[config.mk]
export PLATFORM = ihp-sg13g2
export DESIGN_NAME = apb2axi_rd_engine
export DESIGN_NICKNAME = d
export VERILOG_FILES = /design/src/rtl/apb2axi_pkg.sv /design/src/rtl/apb2axi_rd_engine.sv
export SDC_FILE = /design/constraint.sdc
export NUM_CORES = 1
export LEC_CHECK = 0
export BUFFER_PORTS_ARGS = -buffer_cell sg13g2_buf_2
export CAP_MARGIN = 0
export CORE_ASPECT_RATIO = 0.6
export CORE_MARGIN = 20
export CORE_UTILIZATION = 41
export DETAILED_ROUTE_END_ITERATION = 10
export GPL_TIMING_DRIVEN = 1
export PLACE_DENSITY = 0.85
export SLEW_MARGIN = 20
export SYNTH_ARGS = -nofsm -noshare
export SYNTH_HDL_FRONTEND = slang
export SYNTH_SLANG_ARGS = --single-unit
export TNS_END_PERCENT = 1
[constraint.sdc]
create_clock -name aclk -period 1.6 [get_ports aclk]
set_clock_uncertainty 0.15 [all_clocks]
set_input_delay 0.16 -clock aclk [delete_from_list [all_inputs] [get_ports aclk]]
set_output_delay 0.16 -clock aclk [all_outputs]
set_load 0.05 [all_outputs]
[src/rtl/apb2axi_pkg.sv]
// Shared types for the APB-to-AXI bridge: directory entry layout, read-response record, AXI encodings.
// Pure declarations; no timing or flow-control behaviour lives here.
package apb2axi_pkg;

   localparam int AXI_DATA_W = 32;
   localparam int AXI_ADDR_W = 32;
   localparam int TAG_W      = 4;

   localparam logic [1:0] AXI_BURST_INCR  = 2'b01;
   localparam logic [1:0] AXI_RESP_OKAY   = 2'b00;
   localparam logic [1:0] AXI_RESP_SLVERR = 2'b10;

   typedef struct packed {
      logic                  is_write;
      logic [TAG_W-1:0]      tag;
      logic [2:0]            size;
      logic [7:0]            len;
      logic [AXI_ADDR_W-1:0] addr;
   } directory_entry_t;

   localparam int REQ_WIDTH = $bits(directory_entry_t);

   typedef struct packed {
      logic [AXI_DATA_W-1:0] data;
      logic [TAG_W-1:0]      tag;
      logic [1:0]            resp;
      logic                  last;
   } rd_rsp_t;

   localparam int RSP_WIDTH = $bits(rd_rsp_t);

   typedef enum logic [1:0] {IDLE, AR, DATA, DRAIN} rd_state_e;

endpackage

[src/rtl/apb2axi_rd_engine.sv]
// Pops one read entry, issues a single AR burst (valid 1 cycle after pop) and forwards each R beat to the response FIFO.
// R to push is combinational: a full response FIFO drops rready, so nothing is buffered or lost.
module apb2axi_rd_engine
   import apb2axi_pkg::*;
#(
   parameter int REQ_W  = REQ_WIDTH,
   parameter int DATA_W = AXI_DATA_W,
   parameter int ADDR_W = AXI_ADDR_W,
   parameter int ID_W   = TAG_W
) (
   input  logic                 aclk,
   input  logic                 areset,
   input  logic                 rd_req_valid,
   output logic                 rd_req_ready,
   input  logic [REQ_W-1:0]     rd_req_data,
   output logic [ID_W-1:0]      m_axi_arid,
   output logic [ADDR_W-1:0]    m_axi_araddr,
   output logic [7:0]           m_axi_arlen,
   output logic [2:0]           m_axi_arsize,
   output logic [1:0]           m_axi_arburst,
   output logic                 m_axi_arvalid,
   input  logic                 m_axi_arready,
   input  logic [ID_W-1:0]      m_axi_rid,
   input  logic [DATA_W-1:0]    m_axi_rdata,
   input  logic [1:0]           m_axi_rresp,
   input  logic                 m_axi_rlast,
   input  logic                 m_axi_rvalid,
   output logic                 m_axi_rready,
   output logic                 rsp_push_valid,
   input  logic                 rsp_push_ready,
   output logic [RSP_WIDTH-1:0] rsp_push_data,
   output logic                 busy,
   output logic                 proto_err,
   input  logic                 proto_err_clr
);

   rd_state_e        state_q, state_d;
   directory_entry_t req_q, req_d;
   logic [7:0]       beat_cnt_q, beat_cnt_d;
   logic             proto_err_q, proto_err_d;
   logic             err_set;
   logic             r_hs;
   logic             last_beat;
   logic             id_bad;
   rd_rsp_t          rsp;
   // Read entries never carry a write; the flag is captured with the entry but has no use here.
   logic             unused_is_write;

   assign r_hs            = m_axi_rvalid && m_axi_rready;
   assign last_beat       = (beat_cnt_q == req_q.len);
   assign id_bad          = (m_axi_rid != req_q.tag);
   assign unused_is_write = req_q.is_write;

   always_ff @(posedge aclk or posedge areset) begin
      if (areset) begin
         state_q     <= IDLE;
         req_q       <= '0;
         beat_cnt_q  <= '0;
         proto_err_q <= 1'b0;
      end else begin
         state_q     <= state_d;
         req_q       <= req_d;
         beat_cnt_q  <= beat_cnt_d;
         proto_err_q <= proto_err_d;
      end
   end

   always_comb begin
      state_d    = state_q;
      req_d      = req_q;
      beat_cnt_d = beat_cnt_q;
      err_set    = 1'b0;
      case (state_q)
         IDLE: begin
            if (rd_req_valid) begin
               req_d   = rd_req_data;
               state_d = AR;
            end
         end
         AR: begin
            if (m_axi_arready) begin
               beat_cnt_d = '0;
               state_d    = DATA;
            end
         end
         DATA: begin
            if (r_hs) begin
               beat_cnt_d = beat_cnt_q + 8'd1;
               // rlast disagreeing with the beat count covers both early and missing last
               err_set = id_bad || (m_axi_rlast != last_beat);
               if (m_axi_rlast) begin
                  state_d = IDLE;
               end else if (last_beat) begin
                  state_d = DRAIN;
               end
            end
         end
         DRAIN: begin
            if (m_axi_rvalid && m_axi_rlast) begin
               state_d = IDLE;
            end
         end
         default: state_d = IDLE;
      endcase
      proto_err_d = err_set ? 1'b1 : (proto_err_clr ? 1'b0 : proto_err_q);
   end

   always_comb begin
      rd_req_ready   = 1'b0;
      m_axi_arvalid  = 1'b0;
      m_axi_arburst  = 2'b00;
      m_axi_rready   = 1'b0;
      rsp_push_valid = 1'b0;
      rsp            = '0;
      case (state_q)
         IDLE: rd_req_ready = rd_req_valid && !areset;
         AR: begin
            m_axi_arvalid = 1'b1;
            m_axi_arburst = AXI_BURST_INCR;
         end
         DATA: begin
            m_axi_rready   = rsp_push_ready;
            rsp_push_valid = m_axi_rvalid;
            rsp.data       = m_axi_rdata;
            rsp.tag        = req_q.tag;
            rsp.resp       = (id_bad || (last_beat && !m_axi_rlast)) ? AXI_RESP_SLVERR : m_axi_rresp;
            rsp.last       = m_axi_rlast || last_beat;
         end
         DRAIN: m_axi_rready = 1'b1;
         default: ;
      endcase
   end

   assign m_axi_arid    = req_q.tag;
   assign m_axi_araddr  = req_q.addr;
   assign m_axi_arlen   = req_q.len;
   assign m_axi_arsize  = req_q.size;
   assign rsp_push_data = rsp;
   assign busy          = (state_q != IDLE);
   assign proto_err     = proto_err_q;

endmodule

[ihp-sg13g2_excerpts/config.mk]
# Excerpt of ihp-sg13g2/config.mk
# The design's config.mk overrides what is set with ?=.
export DONT_USE_CELLS += \
sg13g2_lgcp_1 \
sg13g2_sighold \
sg13g2_slgcp_1 \
sg13g2_dfrbp_2
export IO_PLACER_V ?= Metal2
export IO_PLACER_H ?= Metal3
export MIN_ROUTING_LAYER    ?= Metal2
export MAX_ROUTING_LAYER    ?= Metal5
[ihp-sg13g2_excerpts/tech.lef]
# Excerpt of ihp-sg13g2/lef/sg13g2_tech.lef
LAYER Metal2
  TYPE ROUTING ;
  DIRECTION VERTICAL ;
  PITCH 0.48 ;
  WIDTH 0.20 ;
END Metal2
LAYER Metal3
  TYPE ROUTING ;
  DIRECTION HORIZONTAL ;
  PITCH 0.42 ;
  WIDTH 0.20 ;
END Metal3
LAYER Metal4
  TYPE ROUTING ;
  DIRECTION VERTICAL ;
  PITCH 0.48 ;
  WIDTH 0.20 ;
END Metal4
LAYER Metal5
  TYPE ROUTING ;
  DIRECTION HORIZONTAL ;
  PITCH 0.42 ;
  WIDTH 0.20 ;
END Metal5
# Excerpt of ihp-sg13g2/lef/sg13g2_stdcell.lef
SITE CoreSite
  CLASS CORE ;
  SIZE 0.48 BY 3.78 ;
END CoreSite
[ihp-sg13g2_excerpts/setRC.tcl]
# Excerpt of ihp-sg13g2/setRC.tcl
# kohm/um and pF/um, for estimates until the routed wires are extracted.
set_layer_rc -layer Metal2 -resistance 2.53519E-03 -capacitance 1.69121E-04
set_layer_rc -layer Metal3 -resistance 1.54329E-03 -capacitance 1.82832E-04
set_layer_rc -layer Metal4 -resistance 6.31424E-04 -capacitance 1.66454E-04
set_layer_rc -layer Metal5 -resistance 6.84051E-04 -capacitance 8.57431E-05
set_wire_rc -signal -resistance 2.07259E-03 -capacitance 1.73072E-04
set_wire_rc -clock -resistance 2.48603E-03 -capacitance 1.44812E-04
[ihp-sg13g2_excerpts/cells.lib]
/* Parts of the Liberty data used for synthesis and timing (excerpt, values as in the source).
   Cells: for some kinds of gate, the type with the most instances after synthesis of the first run.
   It also covers part of the worst setup path after synthesis of the first run. Some of that path's
   arcs have their delay table, with only the index points near the path's slews and loads. Further
   tables are examples, with their first few index points only. Other cells, attributes and tables
   are omitted. */
/* ihp-sg13g2/lib/sg13g2_stdcell_typ_1p20V_25C.lib */
library (sg13g2_stdcell_typ_1p20V_25C) {
  delay_model : table_lookup;
  capacitive_load_unit (1,pf);
  leakage_power_unit : "1pW";
  time_unit : "1ns";
  voltage_unit : "1V";
  input_threshold_pct_fall : 50;
  input_threshold_pct_rise : 50;
  nom_temperature : 25;
  nom_voltage : 1.2;
  output_threshold_pct_fall : 50;
  output_threshold_pct_rise : 50;
  slew_lower_threshold_pct_fall : 20;
  slew_lower_threshold_pct_rise : 20;
  slew_upper_threshold_pct_fall : 80;
  slew_upper_threshold_pct_rise : 80;
  operating_conditions (sg13g2_stdcell_typ_1p20V_25C) {
    process : 1;
    temperature : 25;
    voltage : 1.2;
  }
  lu_table_template (TIMING_DELAY_7x7ds1) {
    variable_1 : input_net_transition;
    variable_2 : total_output_net_capacitance;
  }
  power_lut_template (passive_POWER_7x1ds1) {
    variable_1 : input_transition_time;
  }
  cell (sg13g2_a21oi_1) {
    area : 9.072;
    pin (Y) {
      direction : "output";
      function : "!((A1*A2)+B1)";
      timing () {
        related_pin : "A1";
        timing_sense : negative_unate;
        timing_type : combinational;
        cell_rise (TIMING_DELAY_7x7ds1) {
          index_1 ("0.0186, 0.0966, 0.174");
          index_2 ("0.039, 0.0648");
          values ( \
            "0.268736, 0.417645", \
            "0.301619, 0.450773", \
            "0.33006, 0.479457" \
          );
        }
      }
    }
    pin (A1) {
      direction : "input";
      capacitance : 0.00301392;
      rise_capacitance : 0.00298592;
      fall_capacitance : 0.00304192;
    }
    pin (A2) {
      direction : "input";
      capacitance : 0.00304949;
      rise_capacitance : 0.00309582;
      fall_capacitance : 0.00300316;
    }
    pin (B1) {
      direction : "input";
      capacitance : 0.00287829;
      rise_capacitance : 0.0029488;
      fall_capacitance : 0.00280779;
    }
  }
  cell (sg13g2_and2_1) {
    area : 9.072;
    cell_leakage_power : 137.61;
    pin (X) {
      direction : "output";
      function : "(A*B)";
    }
    pin (A) {
      direction : "input";
      capacitance : 0.00254256;
      rise_capacitance : 0.00254437;
      fall_capacitance : 0.00254074;
    }
    pin (B) {
      direction : "input";
      capacitance : 0.00253612;
      rise_capacitance : 0.0025895;
      fall_capacitance : 0.00248274;
    }
  }
  cell (sg13g2_dfrbpq_1) {
    area : 48.9888;
    cell_leakage_power : 510.516;
    pin (Q) {
      direction : "output";
      function : "IQ";
      timing () {
        related_pin : "CLK";
        timing_sense : non_unate;
        timing_type : rising_edge;
        cell_rise (TIMING_DELAY_7x7ds1) {
          index_1 ("0.0186, 0.0966");
          index_2 ("0.039, 0.0648, 0.108");
          values ( \
            "0.264872, 0.336742, 0.456284", \
            "0.303134, 0.374646, 0.494267" \
          );
        }
      }
    }
    pin (CLK) {
      direction : "input";
      capacitance : 0.00276968;
      rise_capacitance : 0.00296935;
      fall_capacitance : 0.00253673;
      internal_power () {
        rise_power (passive_POWER_7x1ds1) {
          index_1 ("0.0186, 0.0966");
          values ( \
            "0.0110468, 0.0106605" \
          );
        }
      }
    }
    pin (D) {
      direction : "input";
      capacitance : 0.00141962;
      rise_capacitance : 0.00140953;
      fall_capacitance : 0.00142972;
    }
    pin (RESET_B) {
      direction : "input";
      capacitance : 0.00508666;
      rise_capacitance : 0.00509659;
      fall_capacitance : 0.00507838;
    }
    ff (IQ,IQN) {
      clear : "RESET_B'";
      clocked_on : "CLK";
      next_state : "D";
    }
  }
  cell (sg13g2_mux2_1) {
    area : 18.144;
    cell_leakage_power : 246.339;
    pin (X) {
      direction : "output";
      function : "(!S*A0)+(S*A1)";
    }
    pin (A0) {
      direction : "input";
      capacitance : 0.00278055;
      rise_capacitance : 0.00282301;
      fall_capacitance : 0.00273808;
    }
    pin (A1) {
      direction : "input";
      capacitance : 0.00288461;
      rise_capacitance : 0.0029269;
      fall_capacitance : 0.00284232;
    }
    pin (S) {
      direction : "input";
      capacitance : 0.00505031;
      rise_capacitance : 0.00509659;
      fall_capacitance : 0.00500403;
    }
  }
  cell (sg13g2_nand3_1) {
    area : 9.072;
    pin (Y) {
      direction : "output";
      function : "!(A*B*C)";
      timing () {
        related_pin : "C";
        timing_sense : negative_unate;
        timing_type : combinational;
        cell_fall (TIMING_DELAY_7x7ds1) {
          index_1 ("0.174, 0.3294");
          index_2 ("0.001, 0.0234");
          values ( \
            "0.099889, 0.250183", \
            "0.123249, 0.295429" \
          );
        }
      }
    }
    pin (A) {
      direction : "input";
      capacitance : 0.00287977;
      rise_capacitance : 0.00291574;
      fall_capacitance : 0.0028438;
    }
    pin (B) {
      direction : "input";
      capacitance : 0.00300949;
      rise_capacitance : 0.00311491;
      fall_capacitance : 0.00290407;
    }
    pin (C) {
      direction : "input";
      capacitance : 0.00297917;
      rise_capacitance : 0.00310025;
      fall_capacitance : 0.00285809;
    }
  }
  cell (sg13g2_nor4_1) {
    area : 10.8864;
    pin (Y) {
      direction : "output";
      function : "!(A+B+C+D)";
      timing () {
        related_pin : "A";
        timing_sense : negative_unate;
        timing_type : combinational;
        cell_rise (TIMING_DELAY_7x7ds1) {
          index_1 ("0.0186, 0.0966, 0.174");
          index_2 ("0.001, 0.0234, 0.039");
          values ( \
            "0.11587, 0.382602, 0.56597", \
            "0.141161, 0.408673, 0.592505", \
            "0.158012, 0.427982, 0.612178" \
          );
        }
      }
    }
    pin (A) {
      direction : "input";
      capacitance : 0.00298675;
      rise_capacitance : 0.0029524;
      fall_capacitance : 0.00302109;
    }
    pin (B) {
      direction : "input";
      capacitance : 0.003003;
      rise_capacitance : 0.00299387;
      fall_capacitance : 0.00301212;
    }
    pin (C) {
      direction : "input";
      capacitance : 0.00297233;
      rise_capacitance : 0.00298617;
      fall_capacitance : 0.00295848;
    }
    pin (D) {
      direction : "input";
      capacitance : 0.00283259;
      rise_capacitance : 0.00292446;
      fall_capacitance : 0.00274073;
    }
  }
  cell (sg13g2_xor2_1) {
    area : 14.5152;
    pin (X) {
      direction : "output";
      function : "(A^B)";
      timing () {
        related_pin : "A";
        timing_sense : non_unate;
        timing_type : combinational;
        cell_fall (TIMING_DELAY_7x7ds1) {
          index_1 ("0.174, 0.3294, 0.6408");
          index_2 ("0.001, 0.0234");
          values ( \
            "0.0923282, 0.208669", \
            "0.118799, 0.262004", \
            "0.154681, 0.345618" \
          );
        }
      }
    }
    pin (A) {
      direction : "input";
      capacitance : 0.00574527;
      rise_capacitance : 0.00581365;
      fall_capacitance : 0.00567688;
    }
    pin (B) {
      direction : "input";
      capacitance : 0.00513561;
      rise_capacitance : 0.00521677;
      fall_capacitance : 0.00505445;
    }
  }
}
# == Word-level counts from Yosys, hierarchy flattened ==
# Index checks and enable logic that the tools add are counted.
# classes
add_sub_neg,1
multipliers,0
div,0
order_cmp,0
eq_ne,11
shift,0
mux,21
bitwise,0
n_reduce_logical,16
# op_table
cell,n
39-bit two-way mux,1
8-bit two-way mux,2
8-bit case mux with 2 select lines,1
2-bit two-way mux,7
8-bit by 1-bit adder with 8-bit output (second input constant),1
8-bit == test,1
1-bit two-way mux,8
2-bit inequality test (second input constant),4
2-bit case mux with 4 select lines,1
2-bit nonzero test,3
5-bit AND reduction,1
2-bit == test (second input constant),2
1-bit logical AND,4
4-bit inequality test,1
1-bit logical OR,3
3-bit inequality test (second input constant),1
3-bit AND reduction,1
2-bit by 1-bit == test with 1-bit output (second input constant),1
1-bit logical NOT,2
2-bit logical NOT,1
1-bit case mux with 2 select lines,1
2-bit AND reduction,1
1-bit inequality test,1
# word_totals
register_bits,58
latch_bits,0
ramBits,0
romBits,0
out_inout_bits,94
elab_cells,56
memories,0

# == Depth between registers and ports, before layout ==
# Gate-level depths: netlist of the first run.
# logic_depth
word_depth,6
depth_mapped,6
depth_no_buf,4

# == Least setup slack after synthesis of the first run ==
# Ideal clock, no wire load.
# synth_path
kind,reg-to-output
startpoint,reg req_q (netlist bit m_axi_arlen[4])
endpoint,out rsp_push_data[2]
t_arrival_ns,1.236
required_ns,1.290
path_slack_ns,0.054
path_stages_with_launch,5
n_path_buf,0
path_cell_list,dfrbpq_1 -> xor2_1 -> nor4_1 -> nand3_1 -> a21oi_1
# synth_via
elab_chain_len,5
# synth_rtl
item,line_no,source
start: declaration,apb2axi_rd_engine.sv:38,"directory_entry_t req_q, req_d;"
start signal: assignment,apb2axi_rd_engine.sv:62,req_q <= req_d;
8-bit == test,apb2axi_rd_engine.sv:50,assign last_beat = (beat_cnt_q == req_q.len);
1-bit logical AND,apb2axi_rd_engine.sv:126,rsp.resp = (id_bad || (last_beat && !m_axi_rlast)) ? AXI_RESP_SLVERR : m_axi_rresp;
1-bit logical OR,apb2axi_rd_engine.sv:126,
2-bit two-way mux,apb2axi_rd_engine.sv:126,
39-bit two-way mux,apb2axi_rd_engine.sv:115,case (state_q)
end: declaration,apb2axi_rd_engine.sv:31,"output logic [RSP_WIDTH-1:0] rsp_push_data,"
# Every way passes these cells.

# == Final worst setup path of the first run ==
# layout_path
startpoint,reg req_q (netlist bit m_axi_arid[3])
endpoint,out rsp_push_data[1]
# layout_via
elab_chain_len,4
# layout_rtl
item,line_no,source
4-bit inequality test,apb2axi_rd_engine.sv:51,assign id_bad = (m_axi_rid != req_q.tag);
1-bit logical OR,apb2axi_rd_engine.sv:126,
2-bit two-way mux,apb2axi_rd_engine.sv:126,
39-bit two-way mux,apb2axi_rd_engine.sv:115,
# Every way passes these cells.

# == Use of the excerpt's cells after synthesis of the first run ==
# synth_cells_by_type
cell_type,n,area_um2
dfrbpq_1,58,2841.4
mux2_1,51,925.3
and2_1,42,381.0
xor2_1,9,130.6
nand3_1,8,72.6
a21oi_1,5,45.4
nor4_1,2,21.8
other types (19),71,664.0
total,246,5082.1

# == Worst setup path after synthesis of the first run, arc by arc ==
# Ideal clock, no wire load.
# synth_path_start
kind,reg-to-output
launch_clk_at_ns,0.0000
# synth_arcs
cell_type,arc,edges,input_transition_ns,load_pF,cell_delay_ns,out_arrival_ns
dfrbpq_1,CLK -> Q,rise -> rise,0.0000,0.0587,0.3108,0.3108
xor2_1,A -> X,rise -> fall,0.2447,0.0030,0.1160,0.4268
nor4_1,A -> Y,fall -> rise,0.0660,0.0122,0.2645,0.6912
nand3_1,C -> Y,rise -> fall,0.2633,0.0087,0.1696,0.8608
a21oi_1,A1 -> Y,fall -> rise,0.1238,0.0500,0.3752,1.2360
# synth_capture
t_arrival_ns,1.2360
required_ns,1.2900
path_slack_ns,0.0540

==> results.json, run 1 <==
{
  "total_power_mw": 8.94,
  "fin_cells": 524,
  "crit_fanout": 4,
  "worst-path-buf-inv": 2,
  "seqPwrFrac_pct": 35.7,
  "slowest_stage": "dfrbpq_1",
  "cp.depth": 6,
  "ys_seq_area_share_pct": 55.9,
  "grt_pass1_wl_um": 23000,
  "grt_usage_pct": 9.09,
  "fmax_mhz": 641,
  "r2r_cells": 6,
  "fin_crit_sh_pct": 97.4,
  "area_growth_pct": 69.0,
  "cts_made_buffers": 17,
  "clkTransAtPathRegs_ns": 0.03,
  "h-tree-depth": 4,
  "yosys_warnings": 1,
  "cp-start-kind": "register",
  "place_inst": 447,
  "grt_pass1_vias": 2892,
  "firstDrtPassIters": 4,
  "gp_congestion": 0.609,
  "maxSlewHeadroom_pct": 86.6,
  "ant_nets": 0,
  "rsz0062_at_grt": "yes",
  "drt_iter0_markers": 112,
  "drc": 0,
  "min_period_ns": 1.56,
  "cp_data_required_time_ns": 1.29,
  "fin_nets": 614,
  "tightest_slew_ns": 0.337,
  "start_util_pct": 42.6,
  "pwr-share-clk_pct": 23.0,
  "end_kind": "output port",
  "worstReg2RegEnd": "proto_err",
  "synth_fp_nets": 340,
  "overflow": 0,
  "drv_fanout": 1,
  "startpoint": "m_axi_arid[3]",
  "path_delay_family": "simple AND/OR/NAND/NOR gates",
  "hold_path.class": "input port to register",
  "wl_per_cell_um": 31.4,
  "vias": 2873,
  "yosysUniqueCellTypes": 26,
  "cp_common_cell": "buf_4",
  "reg2reg_slack_ns": 0.11,
  "outcome": "finished, violations left",
  "holdPathEnd": "beat_cnt_q[1]",
  "vdd_drop_max_mv": 9.34,
  "syn_area_per_cell_um2": 20.7,
  "dieWidth_um": 184,
  "clock_latency_ns": 0.29,
  "die_area_um2": 23200,
  "fin_area_um2": 8590,
  "cts_sinks": 58,
  "fillCellCount": 505,
  "die_h_um": 126,
  "slew_violations": 0,
  "io_pins": 188,
  "synth_seq_cells": 58,
  "p_sw_mw": 3.22,
  "leakagePower_nw": 300,
  "dp_hpwl_um": 11900,
  "clock-root-buffer": "buf_8",
  "grt_antenna_before_repair": 0,
  "core_um2": 11900,
  "synth_area_um2": 5080,
  "crit_type": "register to output port",
  "yosys_most_used_dff": "dfrbpq_1",
  "cp_cell_sequence": "xnor2_1 -> nand4_1 -> buf_4 -> nor3_1 -> and2_1 -> buf_4",
  "cap_violations": 0,
  "rr_startpoint": "m_axi_arlen[4]",
  "hp-start": "m_axi_rvalid",
  "violations": "max-fanout violations",
  "layout-drive-gt1-share_pct": 43.1,
  "routed_via_density": 5.48,
  "worst_ep_arrival_time_ns": 1.25,
  "dpl_cell_area_um2": 6870,
  "critical_path.max_stage_delay_ns": 0.24,
  "post-route-util_pct": 72.0,
  "routed_wl_um": 16500,
  "rows": 22,
  "tap-cell-count": 0,
  "cts_tree": "built",
  "swShare_pct": 36.0,
  "io_buffer_count": 185,
  "netlist_instances": 246,
  "grt_max_degree": 17,
  "p_int_mw": 5.72,
  "p_per_area_nw_per_um2": 1040,
  "antennaDiodeCount": 0,
  "power_frac_comb_pct": 41.3,
  "setup_violations": 0,
  "finalHoldViolations": 0,
  "clockBufferDepth": 2,
  "hold_depth": 4
}
==> layout make-up <==
class                   count  area (um2)  area share [%]
flip-flops and latches     58        2850            33.2
tie cells                   1        7.26          0.0845
clock inverters             6        32.7           0.380
multi-input cells         160        2060            24.0
clock buffers              17         749            8.72
inverters                  12        67.1           0.781
repair buffers            270        2820            32.8
==> cell families after synthesis <==
group	Yosys count	share of synthesized area, %
xor+xnor	13	3.71
simple gates	78	14.3
other cells	1	0.143
buf+inv	27	4.14
flops	58	55.9
compound gates	18	3.61
mux	51	18.2
==> how the worst max path moves through the flow <==
| stage | endpoint |
|---|---|
| final | rsp_push_data[1] |
| after global routing | rsp_push_data[1] |
| after CTS | rsp_push_data[1] |
| after detailed placement | m_axi_araddr[29] |
| after global placement | rsp_push_data[2] |
| after floorplan | rsp_push_data[2] |
==> layout by cell type (no fill, tap or decap), drive strengths merged, types with 3 or more instances in the layout <==
cell         synthesis  final
xnor2                4      4
dlygate4sd3          0     49
xor2                 9      9
and2                42     42
a21oi                5      5
nand3b               3      3
mux2                51     51
a21o                 5      5
dfrbpq              58     58
buf                 15    238
inv                 12     18
o21ai                7      7
nand3                8      8
nor2                 9      9
nand4                5      5
==> flip-flops by register name, indices dropped and copies added (netlist names) <==
name          count
m_axi_arid        4
beat_cnt_q        8
m_axi_araddr     32
m_axi_arsize      3
state_q           2
m_axi_arlen       8
proto_err         1
==> worst reg2reg max path, stage by stage, from the launching register on <==
cell and delay, ns:
dfrbpq_1 0.20, xor2_1 0.13, nor4_2 0.18, buf_1 0.14, a21o_1 0.13, nand3_1 0.06
dlygate4sd3_1 0.39
==> synth_stat cells (all sizes together), types with 2 or more instances <==
master  number  area (um2)
a21o         5        63.5
a21oi        5        45.4
and2        42         381
and3         2        25.4
buf         15         145
dfrbpq      58        2840
inv         12        65.3
mux2        51         925
nand3        8        72.6
nand3b       3        38.1
nand4        5        54.4
nor2         9        65.3
nor3         2        18.1
nor4         2        21.8
o21ai        7        63.5
or2          2        18.1
xnor2        4        58.1
xor2         9         131
==> power groups by stage <==
stage          Clock (mW)  Combinational [mW]  Sequential [mW]
5_1_grt              2.13                3.85             3.24
6_report             2.06                3.70             3.19
4_1_cts              2.07                3.61             3.16
2_1_floorplan           0                1.49             4.08
3_3_place_gp            0                3.44             3.15
3_5_place_dp            0                3.49             3.17
==> metal layers <==
layer | GRT usage [%] | wire, um | vias up
Metal1 | - | - | 1429
Metal2 | 24.0 | 9270 | 1358
Metal3 | 13.5 | 6710 | 86
Metal4 | 0.159 | 475 | 0
Metal5 | 0 | 0 | -
==> metrics by stage <==
| step | hold slack (ns) | setup TNS [ns] | setup WS [ns] |
|---|---|---|---|
| 2_1_floorplan | 0.141 | 0 | 0.0539 |
| 3_3_place_gp | 0.158 | 0 | 0.211 |
| 3_5_place_dp | 0.159 | 0 | 0.0556 |
| 4_1_cts | 0.00276 | -0.0345 | -0.0345 |
| 5_1_grt | 0.00608 | -0.0260 | -0.0260 |
| 6_report | 0.0129 | 0 | 0.0410 |
==> repair_timing <==
item                       CTS  global route
setup endpoints to repair   23            21
hold endpoints to repair    48             0
resized for setup            5            16
pin swaps                    2             4
setup buffers                2             3
hold buffers                49             0
Power figures use the tool's default switching activity.
==> run 2, diff against run 1 <==
--- a/config.mk
+++ b/config.mk
@@ -9,10 +9,11 @@
 export CAP_MARGIN = 0
 export CORE_ASPECT_RATIO = 0.6
 export CORE_MARGIN = 20
-export CORE_UTILIZATION = 41
+export CORE_UTILIZATION = 42
+export CTS_BUF_LIST = sg13g2_buf_4 sg13g2_buf_8
 export DETAILED_ROUTE_END_ITERATION = 10
 export GPL_TIMING_DRIVEN = 1
-export PLACE_DENSITY = 0.85
+export PLACE_DENSITY = 0.87
 export SLEW_MARGIN = 20
 export SYNTH_ARGS = -nofsm -noshare
 export SYNTH_HDL_FRONTEND = slang
==> results.json, run 2 (synthesized netlist as in run 1, its figures left out) <==
{
  "hold_path.class": "input port to register",
  "cp-endpoint": "rsp_push_data[1]",
  "fin_area_um2": 8250,
  "die_area_um2": 22800,
  "r2r_cells": 4,
  "fmax_mhz": 648,
  "setup_ws_ns": 0.0573,
  "vdd_drop_max_mv": 8.50,
  "routed_via_density": 5.40,
  "rr_startpoint": "state_q[0]",
  "cp_data_required_time_ns": 1.29,
  "end_kind": "output port",
  "cp_cell_sequence": "xnor2_1 -> nand4_1 -> buf_4 -> nor3_1 -> and2_1 -> buf_2",
  "cts_sinks": 58,
  "outcome": "finished, violations left",
  "area_growth_pct": 62.4,
  "dieWidth_um": 182,
  "largest_reg_flops": 32,
  "finalHoldViolations": 0,
  "startpoint": "m_axi_arid[0]",
  "rsz0062_at_grt": "yes",
  "grt_pass1_vias": 2959,
  "wl_per_cell_um": 31.6,
  "drt_iter0_markers": 131,
  "final_cell_mix": "buf_2, dfrbpq_1, mux2_1, dlygate4sd3_1, and2_1",
  "die_h_um": 125,
  "cp-start-kind": "register",
  "setup_tns_ns": 0,
  "crit_type": "register to output port",
  "clock-root-buffer": "buf_8",
  "dpl_cell_area_um2": 6980,
  "overflow": 0,
  "layout-drive-gt1-share_pct": 41.9,
  "clockBufferDepth": 2,
  "dp_hpwl_um": 12000,
  "post-route-util_pct": 73.4,
  "cts_made_buffers": 17,
  "gp_congestion": 0.602,
  "seq_area_um2": 2840,
  "grt_pass1_wl_um": 23600,
  "tap-cell-count": 0,
  "worst_ep_arrival_time_ns": 1.23,
  "critical_path.max_stage_delay_ns": 0.24,
  "drc": 0,
  "leakagePower_nw": 276,
  "hold_depth": 4,
  "io_buffer_count": 185,
  "grt_antenna_before_repair": 0,
  "final_common_cell": "buf_2",
  "routed_wl_um": 16500,
  "cts_tree": "built",
  "wl_metal2_um": 9440,
  "maxUsedRoutingLayer": "Metal5",
  "crit_fanout": 4,
  "fillCellCount": 454,
  "cap_violations": 0,
  "vias": 2824,
  "h-tree-depth": 4,
  "worstReg2RegEnd": "beat_cnt_q[4]",
  "io_pins": 188,
  "grt_usage_pct": 9.44,
  "ant_nets": 0,
  "whs_ns": 0.0613,
  "drv_fanout": 1,
  "min_period_ns": 1.54,
  "fin_nets": 613,
  "slew_violations": 0,
  "firstDrtPassIters": 4,
  "pre_cts_slack_ns": 0.150,
  "clkTransAtPathRegs_ns": 0.03,
  "reg2reg_slack_ns": 0.17,
  "dr_wl_metal3_um": 6770,
  "wl_metal4_um": 291,
  "tightest_slew_ns": 0.351,
  "start_util_pct": 45.2,
  "setup_violations": 0,
  "violations": "max-fanout violations",
  "antennaDiodeCount": 0,
  "core_um2": 11200,
  "slowest_stage": "dfrbpq_1",
  "grt_max_degree": 17,
  "p_per_area_nw_per_um2": 986,
  "fin_crit_sh_pct": 96.4,
  "maxSlewHeadroom_pct": 86.0,
  "rows": 21,
  "clock_latency_ns": 0.22,
  "multi_input_area_um2": 2050
}
==> run 2: changes by cell type in the layout (fill, tap and decap cells not counted), sizes merged <==
cell,before,now
dlygate4sd3,49,47
buf,238,239
==> run 2: worst max-delay path, delay by kind of cell, from the launching register on <==
family	cells	cell delay (ns)
AND/OR/NAND/NOR	3	0.36
XOR/XNOR	1	0.15
flip-flops	1	0.24
buffers and inverters	2	0.26
==> run 2: power breakdown <==
group          total [mW]  internal, mW  switching (mW)
Combinational        3.75          1.37            2.38
Sequential           3.17          2.86           0.313
Clock                1.21         0.781           0.432
Total                8.14          5.01            3.13
==> run 2: timing repair <==
action,in CTS,in global routing
setup buffers,1,4
endpoints found under the setup margin,4,23
resized for setup,1,3
endpoints found under the hold margin,47,0
pin swaps,1,3
hold buffers,47,0
==> run 2: final cells by class <==
class / count / share of cell area (%)
clock buffer: 17 / 4.86
clock inverter: 6 / 0.396
inverter: 12 / 0.791
multi-input combinational: 160 / 24.8
sequential: 58 / 34.4
tie: 1 / 0.0879
timing repair buffer: 269 / 34.6
==> run 2: worst min-delay path by stage <==
| stage | startpoint | to | slack, ns |
|---|---|---|---|
| 3_3_place_gp | m_axi_araddr[12] | m_axi_araddr[12] | 0.16 |
| 2_1_floorplan | rd_req_data[17] | m_axi_araddr[17] | 0.14 |
| 5_1_grt | proto_err_clr | proto_err | 0.07 |
| 6_report | proto_err_clr | proto_err | 0.06 |
| 4_1_cts | proto_err_clr | proto_err | 0.05 |
| 3_5_place_dp | m_axi_araddr[25] | m_axi_araddr[25] | 0.16 |
==> run 2: through the flow <==
step | power (mW) | cells
after floorplan | 5.57 | 246
after global placement | 6.67 | 448
after detailed placement | 6.74 | 448
after CTS | 8.05 | 519
after global routing | 8.41 | 523
final | 8.14 | 523
==> run 2: routing by layer <==
layer	vias up	global-route usage, %
Metal1	1426	-
Metal2	1344	25.0
Metal5	-	0
Metal4	2	0
Metal3	52	14.1
==> run 3, diff against run 2 <==
--- a/config.mk
+++ b/config.mk
@@ -5,15 +5,16 @@
 export SDC_FILE = /design/constraint.sdc
 export NUM_CORES = 1
 export LEC_CHECK = 0
+export ABC_AREA = 1
 export BUFFER_PORTS_ARGS = -buffer_cell sg13g2_buf_2
 export CAP_MARGIN = 0
 export CORE_ASPECT_RATIO = 0.6
 export CORE_MARGIN = 20
-export CORE_UTILIZATION = 42
+export CORE_UTILIZATION = 41
 export CTS_BUF_LIST = sg13g2_buf_4 sg13g2_buf_8
 export DETAILED_ROUTE_END_ITERATION = 10
 export GPL_TIMING_DRIVEN = 1
-export PLACE_DENSITY = 0.87
+export PLACE_DENSITY = 0.86
 export SLEW_MARGIN = 20
 export SYNTH_ARGS = -nofsm -noshare
 export SYNTH_HDL_FRONTEND = slang
==> results.json, run 3 <==
{
  "clkTransAtPathRegs_ns": 0.03,
  "swShare_pct": 38.0,
  "dr_wl_metal3_um": 6090,
  "hold_path.class": "input port to register",
  "cts_made_buffers": 17,
  "yosysUniqueCellTypes": 25,
  "fmax_mhz": 676,
  "gp_congestion": 0.562,
  "clock_latency_ns": 0.22,
  "largest_reg_flops": 32,
  "io_buffer_count": 185,
  "drv_fanout": 1,
  "grt_max_degree": 17,
  "min_period_ns": 1.48,
  "routed_wl_um": 15600,
  "core_um2": 11300,
  "p_per_area_nw_per_um2": 971,
  "fin_nets": 622,
  "synth_top_area_share_pct": 56.6,
  "ys_seq_area_share_pct": 56.6,
  "cts_tree": "built",
  "grt_usage_pct": 9.08,
  "setup_tns_ns": 0,
  "tightest_slew_ns": 0.234,
  "grt_pass1_wl_um": 22600,
  "synth_area_um2": 5020,
  "p_sw_mw": 2.99,
  "ant_nets": 0,
  "violations": "max-fanout violations",
  "cp_data_required_time_ns": 1.29,
  "outcome": "finished, violations left",
  "leakagePower_nw": 280,
  "maxSlewHeadroom_pct": 90.7,
  "use_metal2_pct": 25.4,
  "h-tree-depth": 4,
  "r2r_cells": 5,
  "die_area_um2": 23000,
  "setup_violations": 0,
  "pwr-share-clk_pct": 15.4,
  "overflow": 0,
  "yosys_most_used_dff": "dfrbpq_1",
  "wl_metal4_um": 143,
  "antennaDiodeCount": 0,
  "area_growth_pct": 61.3,
  "tap-cell-count": 0,
  "cts_sinks": 58,
  "wl_per_cell_um": 29.2,
  "synth_seq_cells": 58,
  "end_kind": "output port",
  "p_int_mw": 4.87,
  "yosys_warnings": 1,
  "grtUsagemetal4_pct": 0,
  "synth_fp_nets": 355,
  "firstDrtPassIters": 4,
  "wl_metal2_um": 9310,
  "drt_iter0_markers": 93,
  "vias": 2691,
  "cp-start-kind": "register",
  "grt_pass1_vias": 2880,
  "rows": 21,
  "seqPwrFrac_pct": 40.2,
  "use_metal3_pct": 12.6,
  "syn_area_per_cell_um2": 19.2,
  "synth_most_common_cell": "dfrbpq_1",
  "synthTopCellsByArea": "dfrbpq_1, mux2_1, nor2b_1",
  "clock-root-buffer": "buf_8",
  "vdd_drop_max_mv": 6.00,
  "setup_ws_ns": 0.120,
  "drc": 0,
  "fin_crit_sh_pct": 92.5,
  "crit_type": "register to output port",
  "grt_antenna_before_repair": 0,
  "cap_violations": 0,
  "finalHoldViolations": 0,
  "dp_hpwl_um": 12000,
  "synth_area_leader_cell": "dfrbpq_1",
  "crit_fanout": 8,
  "final_cell_mix": "buf_2, dfrbpq_1, dlygate4sd3_1, mux2_1, nor2b_1",
  "worst_ep_arrival_time_ns": 1.17,
  "rsz0062_at_grt": "no",
  "hold_depth": 3,
  "netlist_instances": 261,
  "top_usage_layer": "Metal2",
  "routed_via_density": 5.06,
  "final_common_cell": "buf_2",
  "dieWidth_um": 183,
  "layout-drive-gt1-share_pct": 42.9,
  "pre_cts_slack_ns": 0.280,
  "postCtsSetupRepairBufs": 0,
  "power_frac_comb_pct": 44.4,
  "slew_violations": 0,
  "ys_top_cells_by_count": "dfrbpq_1, mux2_1, nor2b_1, nor2_1, inv_1",
  "start_util_pct": 44.4,
  "clockBufferDepth": 2,
  "io_pins": 188,
  "die_h_um": 126
}
==> run 3: cell types whose count changed in the layout (fill, tap and decap cells not counted), moves of 5 or more <==
| cell | previous run | this run |
|---|---|---|
| and2_1 | 42 | 0 |
| nor2b_1 | 0 | 35 |
| nand2_1 | 1 | 17 |
| nor2_1 | 9 | 21 |
| mux2_1 | 51 | 43 |
| inv_1 | 18 | 25 |
| nand2_2 | 0 | 6 |
| buf_8 | 24 | 19 |
| nand4_1 | 5 | 0 |
| nor2_2 | 0 | 5 |
| o21ai_1 | 7 | 2 |
| xor2_1 | 9 | 4 |
==> run 3: power by group through the flow <==
stage,clock network (mW),logic (mW),registers (mW)
after floorplan,0,1.41,4.07
after global placement,0,3.33,3.14
after detailed placement,0,3.38,3.16
after CTS,1.22,3.46,3.16
after global routing,1.29,3.67,3.21
final,1.21,3.49,3.16
==> run 3: worst paths after layout <==
check                                   from               end  slack (ns)
worst max-delay path              state_q[1]  rsp_push_data[8]        0.12
worst min-delay path            m_axi_rvalid        state_q[0]        0.05
worst max register to register    state_q[0]  m_axi_araddr[17]        0.33
worst min register to register     proto_err         proto_err        0.14
max in group asynchronous             areset   m_axi_araddr[8]        0.82
min in group asynchronous             areset  m_axi_araddr[13]        0.17
==> run 3: repair_timing <==
action / 4_1_cts / 5_1_grt
hold endpoints to repair: 47 / 1
hold buffers: 47 / 1
gates resized for setup: 0 / 8
endpoints found under the setup margin: 0 / 22
==> run 3: layout make-up <==
type	count	area (um2)
clock buffer	17	401
clock inverter	6	32.7
fill	498	3220
inverter	22	129
multi-input combinational	168	1960
sequential	58	2840
tie	1	7.26
timing repair buffer	260	2720
==> run 3: routing by layer <==
layer	part of all wire (%)	vias up
Metal5	0.032	-
Metal4	0.92	2
Metal3	39	36
Metal2	60	1229
Metal1	-	1424
==> run 3: per-stage QoR <==
| stage | total power, mW | area [um2] | util (%) | cells | hold WS (ns) |
|---|---|---|---|---|---|
| 6_report | 7.86 | 8100 | 71.6 | 532 | 0.0491 |
| 5_1_grt | 8.17 | 8100 | 71.6 | 532 | 0.0385 |
| 4_1_cts | 7.84 | 8040 | 71.0 | 531 | 0.00120 |
| 3_5_place_dp | 6.54 | 6840 | 60.4 | 461 | 0.134 |
| 3_3_place_gp | 6.47 | 6840 | 60.4 | 461 | 0.132 |
| 2_1_floorplan | 5.48 | 5020 | - | 261 | 0.124 |
==> run 3: kinds of logic (layout without fill, tap and decap cells) <==
logic type | after synthesis | in the layout | synth area share [%]
buf+inv | 34 | 305 | 4.48
xor+xnor | 12 | 12 | 3.47
other cells | 1 | 1 | 0.145
compound gates | 12 | 12 | 2.35
flops | 58 | 58 | 56.6
simple gates | 101 | 101 | 17.4
mux | 43 | 43 | 15.5
==> run 3: critical path, stage by stage, from the launching register on <==
cell and delay [ns]:
dfrbpq_2 0.22, inv_4 0.04, nor2_2 0.12, inv_2 0.10, buf_4 0.12, buf_2 0.12
nor2b_1 0.09, buf_4 0.15
